This design was run with a modified .lib file in place of the original IHP SG13G2 PDK's. Gate delays, capacitances and power were changed (see the excerpt below), so these are not the results of the original IHP SG13G2. The PDK's .lef, .gds and wire RC files are unchanged.

[src/rtl/pwm_pkg.sv]
// Shared PWM definitions: capture FSM states, default widths and the generator period.
package pwm_pkg;

  localparam int CNT_W_DEF  = 16;
  localparam int DUTY_W_DEF = 8;
  localparam int PWM_PERIOD = 256;

  typedef enum logic [1:0] {
    WAIT_RISE = 2'd0,
    MEAS_HIGH = 2'd1,
    MEAS_LOW  = 2'd2
  } state_t;

endpackage

[src/rtl/pwm_div.sv]
// Restoring divider producing one quotient bit per cycle; the upper part of the
// dividend must already be smaller than the divisor so the quotient fits DUTY_W bits.
module pwm_div import pwm_pkg::*; #(
  parameter int CNT_W  = CNT_W_DEF,
  parameter int DUTY_W = DUTY_W_DEF
) (
  input  logic                    clk,
  input  logic                    rst,
  input  logic                    start,
  input  logic                    abort,
  input  logic [CNT_W+DUTY_W-1:0] dividend,
  input  logic [CNT_W-1:0]        divisor,
  output logic                    busy,
  output logic                    done,
  output logic [DUTY_W-1:0]       quotient
);

  localparam int IW = $clog2(DUTY_W + 1);

  logic              run;
  logic [IW-1:0]     iter;
  logic [CNT_W-1:0]  rem;
  logic [CNT_W-1:0]  dvs;
  logic [DUTY_W-1:0] low;
  logic [DUTY_W-1:0] quo;
  logic [CNT_W:0]    shifted;
  logic [CNT_W-1:0]  diff;
  logic              ge;

  // The partial remainder is always below the divisor, so rem*2+bit fits CNT_W+1 bits
  // and the subtraction result fits CNT_W bits.
  always_comb begin
    shifted = {rem, low[DUTY_W-1]};
    diff    = shifted[CNT_W-1:0] - dvs;
    ge      = (shifted >= {1'b0, dvs});
  end

  always_ff @(posedge clk or posedge rst) begin
    if (rst) begin
      run  <= 1'b0;
      done <= 1'b0;
      iter <= '0;
      rem  <= '0;
      dvs  <= '0;
      low  <= '0;
      quo  <= '0;
    end else begin
      done <= 1'b0;
      if (abort) begin
        run  <= 1'b0;
        iter <= '0;
      end else if (start) begin
        rem  <= dividend[CNT_W+DUTY_W-1:DUTY_W];
        low  <= dividend[DUTY_W-1:0];
        dvs  <= divisor;
        quo  <= '0;
        iter <= '0;
        run  <= 1'b1;
      end else if (run) begin
        rem  <= ge ? diff : shifted[CNT_W-1:0];
        low  <= low << 1;
        quo  <= (quo << 1) | DUTY_W'(ge);
        iter <= iter + 1'b1;
        if (iter == IW'(DUTY_W - 1)) begin
          run  <= 1'b0;
          done <= 1'b1;
        end
      end
    end
  end

  // The done cycle counts as busy so a result is never overwritten before it is taken.
  assign busy     = run | done;
  assign quotient = quo;

endmodule

[src/rtl/pwm_capture.sv]
// PWM receiver: measures period/high time of pwm_in and reports duty = high*2^DUTY_W/period.
// Define PWM_CAPTURE_DEGLITCH_EN to add a 2-sample majority filter behind the synchronizer.
module pwm_capture import pwm_pkg::*; #(
  parameter int CNT_W   = CNT_W_DEF,
  parameter int DUTY_W  = DUTY_W_DEF,
  parameter int TIMEOUT = 1024
) (
  input  logic              clk,
  input  logic              rst,
  input  logic              pwm_in,
  output logic [CNT_W-1:0]  period,
  output logic [CNT_W-1:0]  high_time,
  output logic [DUTY_W-1:0] duty,
  output logic              valid,
  output logic              stuck,
  output logic              overrun
);

  logic              sync1, sync2, level, prev;
  logic              rise, fall;
  state_t            state;
  logic [CNT_W-1:0]  per_cnt, hi_cnt, idle_cnt;
  logic [CNT_W-1:0]  op_period, op_high;
  logic              timeout_hit, div_start, div_abort;
  logic              div_busy, div_done;
  logic [DUTY_W-1:0] quotient;

  always_ff @(posedge clk or posedge rst) begin
    if (rst) begin
      sync1 <= 1'b0;
      sync2 <= 1'b0;
    end else begin
      sync1 <= pwm_in;
      sync2 <= sync1;
    end
  end

`ifdef PWM_CAPTURE_DEGLITCH_EN
  logic sync3, filt;

  // The filtered level only follows two consecutive equal samples.
  always_ff @(posedge clk or posedge rst) begin
    if (rst) begin
      sync3 <= 1'b0;
      filt  <= 1'b0;
    end else begin
      sync3 <= sync2;
      if (sync2 == sync3) filt <= sync2;
    end
  end

  assign level = filt;
`else
  assign level = sync2;
`endif

  always_ff @(posedge clk or posedge rst) begin
    if (rst) prev <= 1'b0;
    else     prev <= level;
  end

  assign rise = level & ~prev;
  assign fall = ~level & prev;

  // An edge in the same cycle always beats the timeout.
  always_comb begin
    timeout_hit = !(rise || fall) && (idle_cnt == CNT_W'(TIMEOUT - 1));
    div_start   = (state == MEAS_LOW) && rise && !div_busy;
    div_abort   = timeout_hit;
  end

  pwm_div #(.CNT_W(CNT_W), .DUTY_W(DUTY_W)) u_div (
    .clk      (clk),
    .rst      (rst),
    .start    (div_start),
    .abort    (div_abort),
    .dividend ({hi_cnt, {DUTY_W{1'b0}}}),
    .divisor  (per_cnt),
    .busy     (div_busy),
    .done     (div_done),
    .quotient (quotient)
  );

  // Counters restart at 1 on a rise because the edge cycle itself belongs to the new period.
  always_ff @(posedge clk or posedge rst) begin
    if (rst) begin
      state     <= WAIT_RISE;
      per_cnt   <= '0;
      hi_cnt    <= '0;
      idle_cnt  <= '0;
      op_period <= '0;
      op_high   <= '0;
      period    <= '0;
      high_time <= '0;
      duty      <= '0;
      valid     <= 1'b0;
      stuck     <= 1'b0;
      overrun   <= 1'b0;
    end else begin
      valid <= 1'b0;

      if (rise || fall)                      idle_cnt <= '0;
      else if (idle_cnt != CNT_W'(TIMEOUT))  idle_cnt <= idle_cnt + 1'b1;

      if (timeout_hit) begin
        period    <= '0;
        high_time <= '0;
        duty      <= {DUTY_W{level}};
        valid     <= 1'b1;
        stuck     <= 1'b1;
        state     <= WAIT_RISE;
      end else begin
        if (div_done) begin
          period    <= op_period;
          high_time <= op_high;
          duty      <= quotient;
          valid     <= 1'b1;
        end
        if (rise) stuck <= 1'b0;

        case (state)
          WAIT_RISE: begin
            if (rise) begin
              per_cnt <= CNT_W'(1);
              hi_cnt  <= CNT_W'(1);
              state   <= MEAS_HIGH;
            end
          end
          MEAS_HIGH: begin
            per_cnt <= per_cnt + 1'b1;
            if (fall) state  <= MEAS_LOW;
            else      hi_cnt <= hi_cnt + 1'b1;
          end
          MEAS_LOW: begin
            if (rise) begin
              if (div_busy) begin
                overrun <= 1'b1;
              end else begin
                op_period <= per_cnt;
                op_high   <= hi_cnt;
              end
              per_cnt <= CNT_W'(1);
              hi_cnt  <= CNT_W'(1);
              state   <= MEAS_HIGH;
            end else begin
              per_cnt <= per_cnt + 1'b1;
            end
          end
          default: state <= WAIT_RISE;
        endcase
      end
    end
  end

endmodule
[config.mk]
export PLATFORM = ihp-sg13g2
export DESIGN_NAME = pwm_capture
export DESIGN_NICKNAME = d
export VERILOG_FILES = /design/src/rtl/pwm_pkg.sv /design/src/rtl/pwm_div.sv /design/src/rtl/pwm_capture.sv
export SDC_FILE = /design/constraint.sdc
export NUM_CORES = 1
export LEC_CHECK = 0
export ABC_AREA = 1
export BUFFER_PORTS_ARGS = -buffer_cell sg13g2_buf_2
export CAP_MARGIN = 20
export CORE_MARGIN = 20
export CORE_UTILIZATION = 44
export CTS_CLUSTER_DIAMETER = 100
export CTS_CLUSTER_SIZE = 7
export DETAILED_ROUTE_END_ITERATION = 10
export LIB_FILES = /design/modified/sg13g2_stdcell_typ_1p20V_25C.lib
export SLEW_MARGIN = 25
export SYNTH_ARGS = -nofsm -noshare
export SYNTH_HDL_FRONTEND = slang
export SYNTH_SLANG_ARGS = --single-unit
[constraint.sdc]
create_clock -name clk -period 5 [get_ports clk]
set_input_delay 0.5 -clock clk [delete_from_list [all_inputs] [get_ports clk]]
set_output_delay 0.5 -clock clk [all_outputs]
set_load 0.01 [all_outputs]
[ihp-sg13g2_excerpts/config.mk]
# From ihp-sg13g2/config.mk (excerpt)
# The design's config.mk overrides what is set with ?=.
export DONT_USE_CELLS += \
sg13g2_lgcp_1 \
sg13g2_sighold \
sg13g2_slgcp_1 \
sg13g2_dfrbp_2
export MIN_ROUTING_LAYER    ?= Metal2
export MAX_ROUTING_LAYER    ?= Metal5
[ihp-sg13g2_excerpts/tech.lef]
# From ihp-sg13g2/lef/sg13g2_tech.lef (excerpt)
LAYER Metal2
  TYPE ROUTING ;
  DIRECTION VERTICAL ;
  PITCH 0.48 ;
  WIDTH 0.20 ;
END Metal2
LAYER Metal3
  TYPE ROUTING ;
  DIRECTION HORIZONTAL ;
  PITCH 0.42 ;
  WIDTH 0.20 ;
END Metal3
LAYER Metal4
  TYPE ROUTING ;
  DIRECTION VERTICAL ;
  PITCH 0.48 ;
  WIDTH 0.20 ;
END Metal4
LAYER Metal5
  TYPE ROUTING ;
  DIRECTION HORIZONTAL ;
  PITCH 0.42 ;
  WIDTH 0.20 ;
END Metal5
# From ihp-sg13g2/lef/sg13g2_stdcell.lef (excerpt)
SITE CoreSite
  CLASS CORE ;
  SIZE 0.48 BY 3.78 ;
END CoreSite
[ihp-sg13g2_excerpts/setRC.tcl]
# From ihp-sg13g2/setRC.tcl (excerpt)
# kohm/um and pF/um, for estimates until the routed wires are extracted.
set_layer_rc -layer Metal2 -resistance 2.53519E-03 -capacitance 1.69121E-04
set_layer_rc -layer Metal3 -resistance 1.54329E-03 -capacitance 1.82832E-04
set_layer_rc -layer Metal4 -resistance 6.31424E-04 -capacitance 1.66454E-04
set_layer_rc -layer Metal5 -resistance 6.84051E-04 -capacitance 8.57431E-05
set_wire_rc -signal -resistance 2.07259E-03 -capacitance 1.73072E-04
set_wire_rc -clock -resistance 2.48603E-03 -capacitance 1.44812E-04
[ihp-sg13g2_excerpts/modified/cells.lib]
/* modified .lib: these are not the original PDK's values */
/* Excerpt of the modified library that the flow read. Cells: for some kinds of gate, the type with
   the most instances after synthesis (run 1). Some cells of the worst setup path after synthesis
   (run 1) are included. Delay tables are given for some arcs of that path, cut to the rows and
   columns near its slews and loads. Of an arc's conditions, only those that set its delay on the
   path are kept. Further tables are examples, with their first few index points only. Everything
   else is left out. */
/* /design/modified/sg13g2_stdcell_typ_1p20V_25C.lib (modified) */
library (sg13g2_stdcell_typ_1p20V_25C) {
  delay_model : table_lookup;
  capacitive_load_unit (1,pf);
  leakage_power_unit : "1pW";
  time_unit : "1ns";
  voltage_unit : "1V";
  nom_voltage : 1.2;
  power_lut_template (POWER_7x7ds1) {
    variable_1 : input_transition_time;
    variable_2 : total_output_net_capacitance;
  }
  lu_table_template (TIMING_DELAY_7x7ds1) {
    variable_1 : input_net_transition;
    variable_2 : total_output_net_capacitance;
  }
  power_lut_template (passive_POWER_7x1ds1) {
    variable_1 : input_transition_time;
  }
  cell (sg13g2_a21oi_1) {
    area : 9.072;
    cell_leakage_power : 190.032;
    pin (Y) {
      direction : "output";
      function : "!((A1*A2)+B1)";
      internal_power () {
        related_pin : "B1";
        rise_power (POWER_7x7ds1) {
          index_1 ("0.0186, 0.0966, 0.174");
          index_2 ("0.001, 0.0234");
          values ( \
            "0.00240321, 0.0028827", \
            "0.00233951, 0.00261601", \
            "0.00250454, 0.00253398" \
          );
        }
      }
    }
    pin (A1) {
      direction : "input";
      capacitance : 0.00283308;
    }
    pin (A2) {
      direction : "input";
      capacitance : 0.00286652;
    }
    pin (B1) {
      direction : "input";
      capacitance : 0.00270559;
    }
  }
  cell (sg13g2_a21oi_2) {
    area : 14.5152;
    pin (Y) {
      direction : "output";
      function : "!((A1*A2)+B1)";
      timing () {
        related_pin : "B1";
        timing_sense : negative_unate;
        timing_type : combinational;
        when : "(A1 * !A2)";
        cell_fall (TIMING_DELAY_7x7ds1) {
          index_1 ("0.0186, 0.0966");
          index_2 ("0.001, 0.0468");
          values ( \
            "0.0158321, 0.0583887", \
            "0.0311753, 0.0947905" \
          );
        }
      }
    }
    pin (A1) {
      direction : "input";
      capacitance : 0.00546426;
    }
    pin (A2) {
      direction : "input";
      capacitance : 0.00571546;
    }
    pin (B1) {
      direction : "input";
      capacitance : 0.0053017;
    }
  }
  cell (sg13g2_and2_1) {
    area : 9.072;
    cell_leakage_power : 140.362;
    pin (X) {
      direction : "output";
      function : "(A*B)";
    }
    pin (A) {
      direction : "input";
      capacitance : 0.00241543;
    }
    pin (B) {
      direction : "input";
      capacitance : 0.00240931;
    }
  }
  cell (sg13g2_and2_2) {
    area : 10.8864;
    pin (X) {
      direction : "output";
      function : "(A*B)";
      timing () {
        related_pin : "A";
        timing_sense : positive_unate;
        timing_type : combinational;
        cell_rise (TIMING_DELAY_7x7ds1) {
          index_1 ("0.0186, 0.0966, 0.174");
          index_2 ("0.001, 0.0468");
          values ( \
            "0.0574565, 0.111935", \
            "0.0829094, 0.137977", \
            "0.101127, 0.157527" \
          );
        }
      }
    }
    pin (A) {
      direction : "input";
      capacitance : 0.00241171;
    }
    pin (B) {
      direction : "input";
      capacitance : 0.00242556;
    }
  }
  cell (sg13g2_buf_1) {
    area : 7.2576;
    cell_leakage_power : 99.2853;
    pin (X) {
      direction : "output";
      function : "A";
    }
    pin (A) {
      direction : "input";
      capacitance : 0.0024671;
    }
  }
  cell (sg13g2_buf_8) {
    area : 23.5872;
    pin (X) {
      direction : "output";
      function : "A";
      timing () {
        related_pin : "A";
        timing_sense : positive_unate;
        timing_type : combinational;
        cell_rise (TIMING_DELAY_7x7ds1) {
          index_1 ("0.0186, 0.0966, 0.174");
          index_2 ("0.001, 0.1872, 0.312");
          values ( \
            "0.0737489, 0.169899, 0.227803", \
            "0.123656, 0.221357, 0.279065", \
            "0.156124, 0.256418, 0.314002" \
          );
        }
      }
    }
    pin (A) {
      direction : "input";
      capacitance : 0.0093367;
    }
  }
  cell (sg13g2_dfrbpq_1) {
    area : 48.9888;
    cell_leakage_power : 622.83;
    pin (Q) {
      direction : "output";
      function : "IQ";
      timing () {
        related_pin : "CLK";
        timing_sense : non_unate;
        timing_type : rising_edge;
        cell_rise (TIMING_DELAY_7x7ds1) {
          index_1 ("0.0186, 0.0966");
          index_2 ("0.001, 0.0234");
          values ( \
            "0.171943, 0.243712", \
            "0.213271, 0.285672" \
          );
        }
      }
    }
    pin (CLK) {
      direction : "input";
      capacitance : 0.0034344;
      internal_power () {
        rise_power (passive_POWER_7x1ds1) {
          index_1 ("0.0186, 0.0966");
          values ( \
            "0.00872697, 0.0084218" \
          );
        }
      }
    }
    pin (D) {
      direction : "input";
      capacitance : 0.00176033;
    }
    pin (RESET_B) {
      direction : "input";
      capacitance : 0.00630746;
    }
    ff (IQ,IQN) {
      clear : "RESET_B'";
      clocked_on : "CLK";
      next_state : "D";
    }
  }
  cell (sg13g2_inv_1) {
    area : 5.4432;
    cell_leakage_power : 102.695;
    pin (Y) {
      direction : "output";
      function : "!(A)";
    }
    pin (A) {
      direction : "input";
      capacitance : 0.00278143;
    }
  }
  cell (sg13g2_inv_2) {
    area : 7.2576;
    pin (Y) {
      direction : "output";
      function : "!(A)";
      timing () {
        related_pin : "A";
        timing_sense : negative_unate;
        timing_type : combinational;
        cell_fall (TIMING_DELAY_7x7ds1) {
          index_1 ("0.0186, 0.0966, 0.174");
          index_2 ("0.001, 0.0468");
          values ( \
            "0.0193791, 0.0802669", \
            "0.0383243, 0.131319", \
            "0.0481177, 0.169333" \
          );
        }
      }
    }
    pin (A) {
      direction : "input";
      capacitance : 0.00550463;
    }
  }
  cell (sg13g2_mux2_1) {
    area : 18.144;
    cell_leakage_power : 300.534;
    pin (X) {
      direction : "output";
      function : "(!S*A0)+(S*A1)";
      timing () {
        related_pin : "A0";
        timing_sense : positive_unate;
        timing_type : combinational;
        cell_rise (TIMING_DELAY_7x7ds1) {
          index_1 ("0.0186, 0.0966");
          index_2 ("0.001, 0.0234");
          values ( \
            "0.0793178, 0.150218", \
            "0.114972, 0.186207" \
          );
        }
      }
    }
    pin (A0) {
      direction : "input";
      capacitance : 0.00258591;
    }
    pin (A1) {
      direction : "input";
      capacitance : 0.00268269;
    }
    pin (S) {
      direction : "input";
      capacitance : 0.00469679;
    }
  }
  cell (sg13g2_nand2_1) {
    area : 7.2576;
    cell_leakage_power : 86.1203;
    pin (Y) {
      direction : "output";
      function : "!(A*B)";
      internal_power () {
        related_pin : "B";
        rise_power (POWER_7x7ds1) {
          index_1 ("0.0186, 0.0966, 0.174");
          index_2 ("0.001, 0.0234, 0.039");
          values ( \
            "0.00187979, 0.00202197, 0.00199818", \
            "0.00173278, 0.00189078, 0.00189579", \
            "0.00184489, 0.00183136, 0.00186712" \
          );
        }
      }
    }
    pin (A) {
      direction : "input";
      capacitance : 0.00386715;
    }
    pin (B) {
      direction : "input";
      capacitance : 0.00399068;
    }
  }
  cell (sg13g2_nand2_2) {
    area : 10.8864;
    pin (Y) {
      direction : "output";
      function : "!(A*B)";
      timing () {
        related_pin : "A";
        timing_sense : negative_unate;
        timing_type : combinational;
        cell_fall (TIMING_DELAY_7x7ds1) {
          index_1 ("0.0186, 0.0966, 0.174");
          index_2 ("0.001, 0.0468, 0.078, 0.1296");
          values ( \
            "0.0238727, 0.110499, 0.167687, 0.262214", \
            "0.0418512, 0.146101, 0.203984, 0.298656", \
            "0.0519951, 0.177025, 0.238459, 0.334518" \
          );
        }
      }
    }
    pin (A) {
      direction : "input";
      capacitance : 0.00749277;
    }
    pin (B) {
      direction : "input";
      capacitance : 0.00765559;
    }
  }
  cell (sg13g2_nor2_1) {
    area : 7.2576;
    cell_leakage_power : 77.1189;
    pin (Y) {
      direction : "output";
      function : "!(A+B)";
    }
    pin (A) {
      direction : "input";
      capacitance : 0.00301027;
    }
    pin (B) {
      direction : "input";
      capacitance : 0.00288987;
    }
  }
  cell (sg13g2_nor2_2) {
    area : 10.8864;
    pin (Y) {
      direction : "output";
      function : "!(A+B)";
      timing () {
        related_pin : "B";
        timing_sense : negative_unate;
        timing_type : combinational;
        cell_fall (TIMING_DELAY_7x7ds1) {
          index_1 ("0.0186, 0.0966");
          index_2 ("0.001, 0.0234, 0.039");
          values ( \
            "0.0260794, 0.0628457, 0.0858725", \
            "0.050996, 0.114906, 0.144461" \
          );
        }
      }
    }
    pin (A) {
      direction : "input";
      capacitance : 0.00574529;
    }
    pin (B) {
      direction : "input";
      capacitance : 0.00554828;
    }
  }
  cell (sg13g2_o21ai_1) {
    area : 9.072;
    cell_leakage_power : 132.972;
    pin (Y) {
      direction : "output";
      function : "!((A1+A2)*B1)";
      timing () {
        related_pin : "A2";
        timing_sense : negative_unate;
        timing_type : combinational;
        cell_rise (TIMING_DELAY_7x7ds1) {
          index_1 ("0.0186, 0.0966, 0.174");
          index_2 ("0.001, 0.0234");
          values ( \
            "0.0766138, 0.283437", \
            "0.115146, 0.33011", \
            "0.14219, 0.375701" \
          );
        }
      }
    }
    pin (A1) {
      direction : "input";
      capacitance : 0.00320297;
    }
    pin (A2) {
      direction : "input";
      capacitance : 0.00317357;
    }
    pin (B1) {
      direction : "input";
      capacitance : 0.00304915;
    }
  }
  cell (sg13g2_or2_1) {
    area : 9.072;
    cell_leakage_power : 134.427;
    pin (X) {
      direction : "output";
      function : "(A+B)";
      timing () {
        related_pin : "A";
        timing_sense : positive_unate;
        timing_type : combinational;
        cell_rise (TIMING_DELAY_7x7ds1) {
          index_1 ("0.0186, 0.0966");
          index_2 ("0.001, 0.0234");
          values ( \
            "0.0462207, 0.10032", \
            "0.0766949, 0.131223" \
          );
        }
      }
    }
    pin (A) {
      direction : "input";
      capacitance : 0.00224656;
    }
    pin (B) {
      direction : "input";
      capacitance : 0.00209038;
    }
  }
  cell (sg13g2_xor2_1) {
    area : 14.5152;
    cell_leakage_power : 227.325;
    pin (X) {
      direction : "output";
      function : "(A^B)";
      timing () {
        related_pin : "A";
        timing_sense : non_unate;
        timing_type : combinational;
        cell_rise (TIMING_DELAY_7x7ds1) {
          index_1 ("0.0186, 0.0966");
          index_2 ("0.001, 0.0234, 0.039");
          values ( \
            "0.0610752, 0.198294, 0.292274", \
            "0.0908332, 0.232718, 0.327004" \
          );
        }
      }
    }
    pin (A) {
      direction : "input";
      capacitance : 0.0063198;
    }
    pin (B) {
      direction : "input";
      capacitance : 0.00564917;
    }
  }
}
(results with the modified .lib)
-- Use of the excerpt's cells after synthesis (run 1)
- cells by type (cell type ; count ; area (µm²)):
    nand2_1 ; 182 ; 1320.9
    dfrbpq_1 ; 158 ; 7740.2
    inv_1 ; 130 ; 707.6
    nor2_1 ; 88 ; 638.7
    a21oi_1 ; 86 ; 780.2
    o21ai_1 ; 76 ; 689.5
    and2_1 ; 32 ; 290.3
    buf_1 ; 15 ; 108.9
    xor2_1 ; 10 ; 145.2
    nor2_2 ; 5 ; 54.4
    nand2_2 ; 4 ; 43.5
    inv_2 ; 4 ; 29.0
    buf_8 ; 3 ; 70.8
    a21oi_2 ; 3 ; 43.5
    and2_2 ; 2 ; 21.8
    or2_1 ; 2 ; 18.1
    mux2_1 ; 1 ; 18.1
    other types (17) ; 108 ; 1120.8
    all cells ; 909 ; 13841.5

-- Slew, load and delay along the worst setup path after synthesis (run 1)
Ideal clock, no wire load.
- kind: reg2reg
- clock arrival at the launching flip-flop: 0.0000 ns
- arcs (cell type ; arc ; edge in and out ; input slew (ns) ; load (pF) ; arc delay (ns) ; arrival at the output (ns)):
    dfrbpq_1 ; CLK->Q ; rise->rise ; 0.0000 ; 0.0114 ; 0.1952 ; 0.1952
    and2_2 ; B->X ; rise->rise ; 0.0626 ; 0.0084 ; 0.0825 ; 0.2777
    and2_2 ; A->X ; rise->rise ; 0.0259 ; 0.0135 ; 0.0747 ; 0.3524
    nand2_2 ; A->Y ; rise->fall ; 0.0324 ; 0.0082 ; 0.0412 ; 0.3936
    nor2b_2 ; A->Y ; fall->rise ; 0.0360 ; 0.0136 ; 0.0971 ; 0.4907
    nand2_2 ; A->Y ; rise->fall ; 0.0999 ; 0.0082 ; 0.0588 ; 0.5495
    nor2b_2 ; A->Y ; fall->rise ; 0.0437 ; 0.0140 ; 0.1020 ; 0.6514
    inv_2 ; A->Y ; rise->fall ; 0.1036 ; 0.0081 ; 0.0541 ; 0.7055
    nor2_2 ; B->Y ; fall->rise ; 0.0369 ; 0.0221 ; 0.1360 ; 0.8415
    nand2_2 ; A->Y ; rise->fall ; 0.1466 ; 0.0557 ; 0.1832 ; 1.0247
    inv_8 ; A->Y ; fall->rise ; 0.1599 ; 0.0167 ; 0.0509 ; 1.0756
    a21oi_2 ; B1->Y ; rise->fall ; 0.0430 ; 0.0092 ; 0.0294 ; 1.1050
    o21ai_1 ; B1->Y ; fall->rise ; 0.0436 ; 0.0095 ; 0.0860 ; 1.1910
    buf_8 ; A->X ; rise->rise ; 0.1721 ; 0.0362 ; 0.1743 ; 1.3653
    nor2_2 ; B->Y ; rise->fall ; 0.0504 ; 0.0131 ; 0.0621 ; 1.4274
    a21oi_2 ; A1->Y ; fall->rise ; 0.0501 ; 0.0056 ; 0.0526 ; 1.4800
    inv_2 ; A->Y ; rise->fall ; 0.0420 ; 0.0056 ; 0.0322 ; 1.5122
    o21ai_1 ; A2->Y ; fall->rise ; 0.0213 ; 0.0018 ; 0.0849 ; 1.5971
- arrival time: 1.5971 ns
- required time: 4.8537 ns
- setup slack: 3.2566 ns

(results with the modified .lib)
==> results.py, run 1 <==
metrics = {
    "worst_setup_path": {
        "r2r-end": "high_time[13]",
        "r2r_setup_slack_ns": 2.58,
        "reg2regPathDepth": 12,
        "cp.required_ns": 5.37,
        "crit_path_start_kind": "register",
        "criticalPathCategory": "register to register",
        "critPathMaxFanout": 8,
        "r2r-start": "level",
        "arrival_ns": 2.79,
        "worstSetupEndpointType": "register",
    },
    "floorplan": {
        "tap_cells": 0,
        "start_util_pct": 44.9,
        "core_sq_um": 30800,
        "num_io_pins": 46,
        "placementRows": 46,
        "dieArea_sq_um": 47200,
        "die_x_microns": 217,
        "die_height_microns": 217,
    },
    "routing": {
        "wl_microns": 24800,
        "vias_per_cell": 5.94,
        "routedWlPerCell_microns": 23.8,
        "vias": 6175,
        "top_layer": "Metal4",
        "final_antenna_net_count": 0,
        "drt_iter0_markers": 251,
        "wl_metal3_microns": 11100,
        "first_pass_iters": 4,
        "wl_metal4_microns": 657,
        "drt-metal2-wl_microns": 13100,
        "drc_errors": 0,
    },
    "final_layout": {
        "utilization_pct": 51.8,
        "multi_input_area_sq_um": 5050,
        "final_area_sq_um": 16000,
        "num-fill-cells": 1747,
        "area_growth_pct": 15.3,
        "drive_gt1_share_pct": 11.4,
        "register_area_sq_um": 7740,
        "diodes": 0,
        "nNetsFinal": 1043,
    },
    "cts": {
        "htreeDepth": 5,
        "clock_latency_ns": 0.53,
        "ctsResizeCount": 0,
        "cts_buffer_depth": 3,
        "cts_setup_buffers": 0,
        "numCtsBuffers": 49,
        "clockRootBuffer": "buf_8",
        "cts_hold_buf": 0,
        "clock_sinks": 158,
        "clk_pin_slew_ns": 0.04,
        "cts_tree": "done",
    },
    "yosys": {
        "avgSynthCellArea_sq_um": 15.2,
        "ys_ff_latch": 158,
        "synth_warnings": 1,
        "yosysUniqueCellTypes": 34,
        "ys_top_cells_by_area": "dfrbpq_1, nand2_1, a21oi_1",
        "netlist_instances": 909,
        "synth_nets": 912,
        "ys_seq_area_share_pct": 55.9,
        "synth_top_area_share_pct": 55.9,
        "yosysTopAreaCell": "dfrbpq_1",
        "netlist_area_sq_um": 13800,
    },
    "timing": {
        "max_freq_mhz": 414,
        "skew_ns": 0.0113,
        "rsz0062_at_grt": "no",
        "min_period_ns": 2.42,
        "slew_viol_final": 0,
        "setup_violations": 0,
        "drv_fanout": 1,
        "finalCritPeriodShare_pct": 48.4,
        "tns_ns": 0,
        "worst_pin_slew_ns": 0.647,
        "hold_viol": 0,
        "max_slew_margin_pct": 74.2,
    },
    "global_routing": {
        "grt_overflow": 0,
        "grt_max_degree": 17,
        "grt_pass1_wl_microns": 40100,
        "grt_antenna_before_repair": 0,
        "first_global_vias": 6455,
        "grt_usage_pct": 7.17,
    },
    "hold_path": {
        "hold_path_end": "sync1",
        "worst_hold_path_type": "primary input to register",
        "min_from": "pwm_in",
        "min_path_cells": 1,
    },
    "pwr": {
        "ir_drop_uv": 8130,
        "pwr_density_cell_nw_per_um2": 274,
        "power_leakage_uw": 1.61,
    },
    "place": {
        "hpwl_microns": 19000,
        "io_buffer_count": 45,
        "place_congestion": 0.470,
        "place_area_sq_um": 14400,
    },
    "job": {
        "max_cap_violations": 0,
    },
    "status": {
        "violations": "max-fanout violations",
        "outcome": "finished, violations left",
    },
}
## synthesized netlist by cell type
master    number
nand2_1      182
dfrbpq_1     158
inv_1        130
nor2_1        88
a21oi_1       86
o21ai_1       76
and2_1        32
nor3_1        30
nand3_1       16
buf_1         15
a22oi_1       14
xor2_1        10
buf_2          9
and3_1         8
nand2b_1       8
nor2_2         5
nor4_1         5
inv_2          4
nand2_2        4
nand4_1        4
a21oi_2        3
buf_8          3
xnor2_1        3
and2_2         2
and4_1         2
inv_8          2
nor2b_2        2
or2_1          2
a21o_1         1
a221oi_1       1
buf_4          1
mux2_1         1
nand3b_1       1
nor2b_1        1
## power breakdown
group	total, uW	switching [uW]	internal [uW]
combinational	1200	778	425
sequential	1840	133	1700
clock	1330	462	863
total	4370	1370	2990
## worst max-delay path, cell delays in order, from the launching register on
cell and delay (ns):
dfrbpq_1 0.25, inv_1 0.07, nor2_1 0.20, nor2_2 0.15, nand2_1 0.08, nor3_1 0.08
nand2_2 0.09, inv_8 0.04, nor2_1 0.48, buf_1 0.37, buf_1 0.31, nand2_1 0.08
o21ai_1 0.07
## registers in the layout (all words and copies together) (netlist names), 10 cells and up
name,cells
high_time,16
op_high,16
u_div.rem,16
idle_cnt,16
hi_cnt,16
period,16
per_cnt,16
u_div.dvs,10
## placed cells by master, fill, tap and decap left out, types with 8 or more instances in the layout
cell type	synthesis	routed
nand2_1	182	182
dfrbpq_1	158	158
inv_1	130	130
nor2_1	88	88
a21oi_1	86	86
o21ai_1	76	76
buf_1	15	62
buf_2	9	46
buf_8	3	33
and2_1	32	32
nor3_1	30	30
nand3_1	16	16
buf_16	0	16
a22oi_1	14	14
xor2_1	10	10
and3_1	8	8
nand2b_1	8	8
## area by class of cell
| cell class | count | share of cell area, % |
|---|---|---|
| timing repair buffer | 108 | 5.43 |
| inverter | 136 | 4.84 |
| multi-input combinational | 587 | 31.6 |
| sequential | 158 | 48.5 |
| clock buffer | 51 | 9.60 |
## through the flow
stage               hold slack [ns]  std cells  setup slack, ns  power (uW)
global placement              0.206        989             2.72        3050
global route                 0.0296       1040             2.29        4630
detailed placement            0.204        989             2.59        3050
floorplan                     0.204        909            0.494        2730
CTS                          0.0488       1040             2.55        4390
finish                       0.0805       1040             2.58        4370
## cells by family after synthesis
logic type                Yosys count  synth area share (%)
buffers and inverters             164                  7.58
AOI/OAI and AO/OA                 181                  12.2
xor gates and xnor gates           13                  1.36
muxes                               1                 0.131
and+or+nand+nor                   392                  22.8
DFF                               158                  55.9
## routing by layer
| metal | vias up | track usage (%) |
|---|---|---|
| Metal4 | 0 | 0.102 |
| Metal5 | - | 0 |
| Metal2 | 2797 | 17.7 |
| Metal3 | 81 | 11.6 |
| Metal1 | 3297 | - |
## worst max-delay path by stage
| stage | startpoint | endpoint | slack (ns) | depth (start not counted) |
|---|---|---|---|---|
| floorplan | rst | duty[0] | 0.49 | 1 |
| global placement | level | high_time[2] | 2.72 | 12 |
| detailed placement | level | high_time[13] | 2.59 | 12 |
| CTS | level | high_time[13] | 2.55 | 12 |
| global route | level | high_time[11] | 2.29 | 12 |
| finish | level | high_time[13] | 2.58 | 12 |
Note: power is estimated with default switching activity, not from simulation.
==> run 2: changes to the inputs <==
Settings changed: PLACE_DENSITY set to 0.66.
Clock period 5 ns to 2 ns, I/O delays scaled along.
(results with the modified .lib)
==> run 2 against run 1 <==
The flow still finishes with violations (max-fanout violations). Clock skew increased by 0.014 ns. Highest routed layer unchanged. Critical endpoint is now per_cnt[6]. Routed wire length is 2.4% higher. Die area unchanged. Largest power group unchanged. Setup slack got worse by 2.4 ns. Count of clock-buffer cells in the layout did not move. First-iteration DRC count shrank 2.0%. Worst hold slack improved by 0.14 ns.
==> results.py, run 2 (synthesis gave the netlist of run 1 again) <==
metrics = {
    "status": {
        "outcome": "finished, violations left",
        "violations": "max-fanout violations",
    },
    "routing": {
        "vias_per_cell": 5.90,
        "drc_errors": 0,
        "drt-metal2-wl_microns": 13600,
        "wl_microns": 25400,
        "drt_iter0_markers": 246,
        "first_pass_iters": 4,
        "wl_metal3_microns": 11000,
        "routedWlPerCell_microns": 23.8,
        "final_antenna_net_count": 0,
        "vias": 6310,
        "wl_metal4_microns": 745,
    },
    "timing": {
        "min_period_ns": 1.86,
        "finalCritPeriodShare_pct": 92.8,
        "hold_viol": 0,
        "drv_fanout": 1,
        "setup_violations": 0,
        "slew_viol_final": 0,
        "worst_pin_slew_ns": 0.512,
        "max_freq_mhz": 539,
        "rsz0062_at_grt": "yes",
        "max_slew_margin_pct": 79.6,
        "skew_ns": 0.0250,
    },
    "global_routing": {
        "grt_overflow": 0,
        "grt_max_degree": 17,
        "first_global_vias": 6493,
        "grt_pass1_wl_microns": 40500,
        "grt_antenna_before_repair": 0,
        "grt_usage_pct": 7.32,
    },
    "worst_setup_path": {
        "r2r-start": "idle_cnt[0]",
        "crit_family": "simple AND/OR/NAND/NOR gates",
        "worstSetupEndpointType": "register",
        "path_cells": "and2_2, and2_2, nand2_2, nor2b_2, nand2_2, nor2b_2, inv_2, nor2_2, nand2_2, inv_8, a21oi_2, o21ai_1, buf_1, a21oi_1, o21ai_1",
        "crit_path_start_kind": "register",
        "cp_slowest_cell": "buf_1",
        "cpMostUsedCell": "nand2_2",
        "criticalPathCategory": "register to register",
        "critPathMaxStageDelay_ns": 0.24,
        "critPathMaxFanout": 5,
        "worst-path-buf-inv": 3,
        "critPathLaunch": "idle_cnt[0]",
        "cp.required_ns": 2.38,
        "arrival_ns": 2.24,
    },
    "cts": {
        "cts_tree": "done",
        "clock_latency_ns": 0.55,
        "clockRootBuffer": "buf_8",
        "clock_sinks": 158,
        "clk_pin_slew_ns": 0.04,
        "numCtsBuffers": 49,
        "htreeDepth": 5,
        "cts_buffer_depth": 3,
    },
    "place": {
        "dp_cells": 1005,
        "hpwl_microns": 19300,
        "place_congestion": 0.469,
        "io_buffer_count": 45,
    },
    "job": {
        "max_cap_violations": 0,
    },
    "hold_path": {
        "worst_hold_path_type": "register to register",
        "min_from": "sync1",
    },
    "pwr": {
        "pwr_density_cell_nw_per_um2": 674,
        "power_leakage_uw": 1.58,
        "ir_drop_uv": 19800,
        "power_uw": 11000,
    },
    "floorplan": {
        "num_io_pins": 46,
        "core_sq_um": 30800,
        "placementRows": 46,
        "tap_cells": 0,
        "die_x_microns": 217,
        "dieArea_sq_um": 47200,
        "die_height_microns": 217,
        "start_util_pct": 44.9,
    },
    "final_layout": {
        "nNetsFinal": 1072,
        "finalNonFillerCells": 1069,
        "diodes": 0,
        "area_growth_pct": 18.1,
        "drive_gt1_share_pct": 14.9,
        "final_common_cell": "nand2_1",
        "final_cell_mix": "nand2_1, dfrbpq_1, inv_1, a21oi_1, nor2_1",
    },
}
-- run 2: what timing repair did --
item                       in CTS  in global routing
gates resized for setup         1                 19
setup endpoints to repair       3                 52
setup buffers                   0                 11
hold endpoints to repair        2                  0
pin swaps                       0                  5
hold buffers                    2                  0
-- run 2: power breakdown --
part	switching, uW	internal [uW]
logic	1990	1130
clock network	1160	2160
registers	322	4260
-- run 2: worst paths after layout --
check	to	slack (ns)	cells past startpoint
max	per_cnt[6]	0.14	15
min	level	0.22	0
max reg2reg	per_cnt[6]	0.14	15
min reg2reg	level	0.22	0
max in group asynchronous	u_div.rem[8]	0.79	6
min in group asynchronous	hi_cnt[13]	0.47	3
-- run 2: per-stage QoR --
| step | setup slack [ns] | hold WS [ns] | area [sq um] | utilization [%] | setup TNS, ns |
|---|---|---|---|---|---|
| finish | 0.143 | 0.218 | 16400 | 53.1 | 0 |
| floorplan | 0.257 | 0.204 | 13800 | - | 0 |
| global route | -0.0394 | 0.203 | 16400 | 53.1 | -0.0659 |
| detailed placement | 0.0108 | 0.212 | 14600 | 47.5 | 0 |
| CTS | 0.0652 | 0.223 | 16200 | 52.6 | 0 |
| global placement | 0.0511 | 0.215 | 14600 | 47.5 | 0 |
-- run 2: area by class of cell --
type                    count  area, sq um
clock buffers              51         1530
fillers                  1726        14400
inverters                 136          782
multi-input cells         587         5090
flip-flops and latches    158         7740
repair buffers            137         1200
-- run 2: layer usage --
metal | up-vias | global-route usage (%) | share of wire [%]
Metal5 | - | 0 | 0
Metal4 | 0 | 0.0186 | 2.9
Metal3 | 116 | 11.6 | 43
Metal2 | 2831 | 18.5 | 54
Metal1 | 3363 | - | -
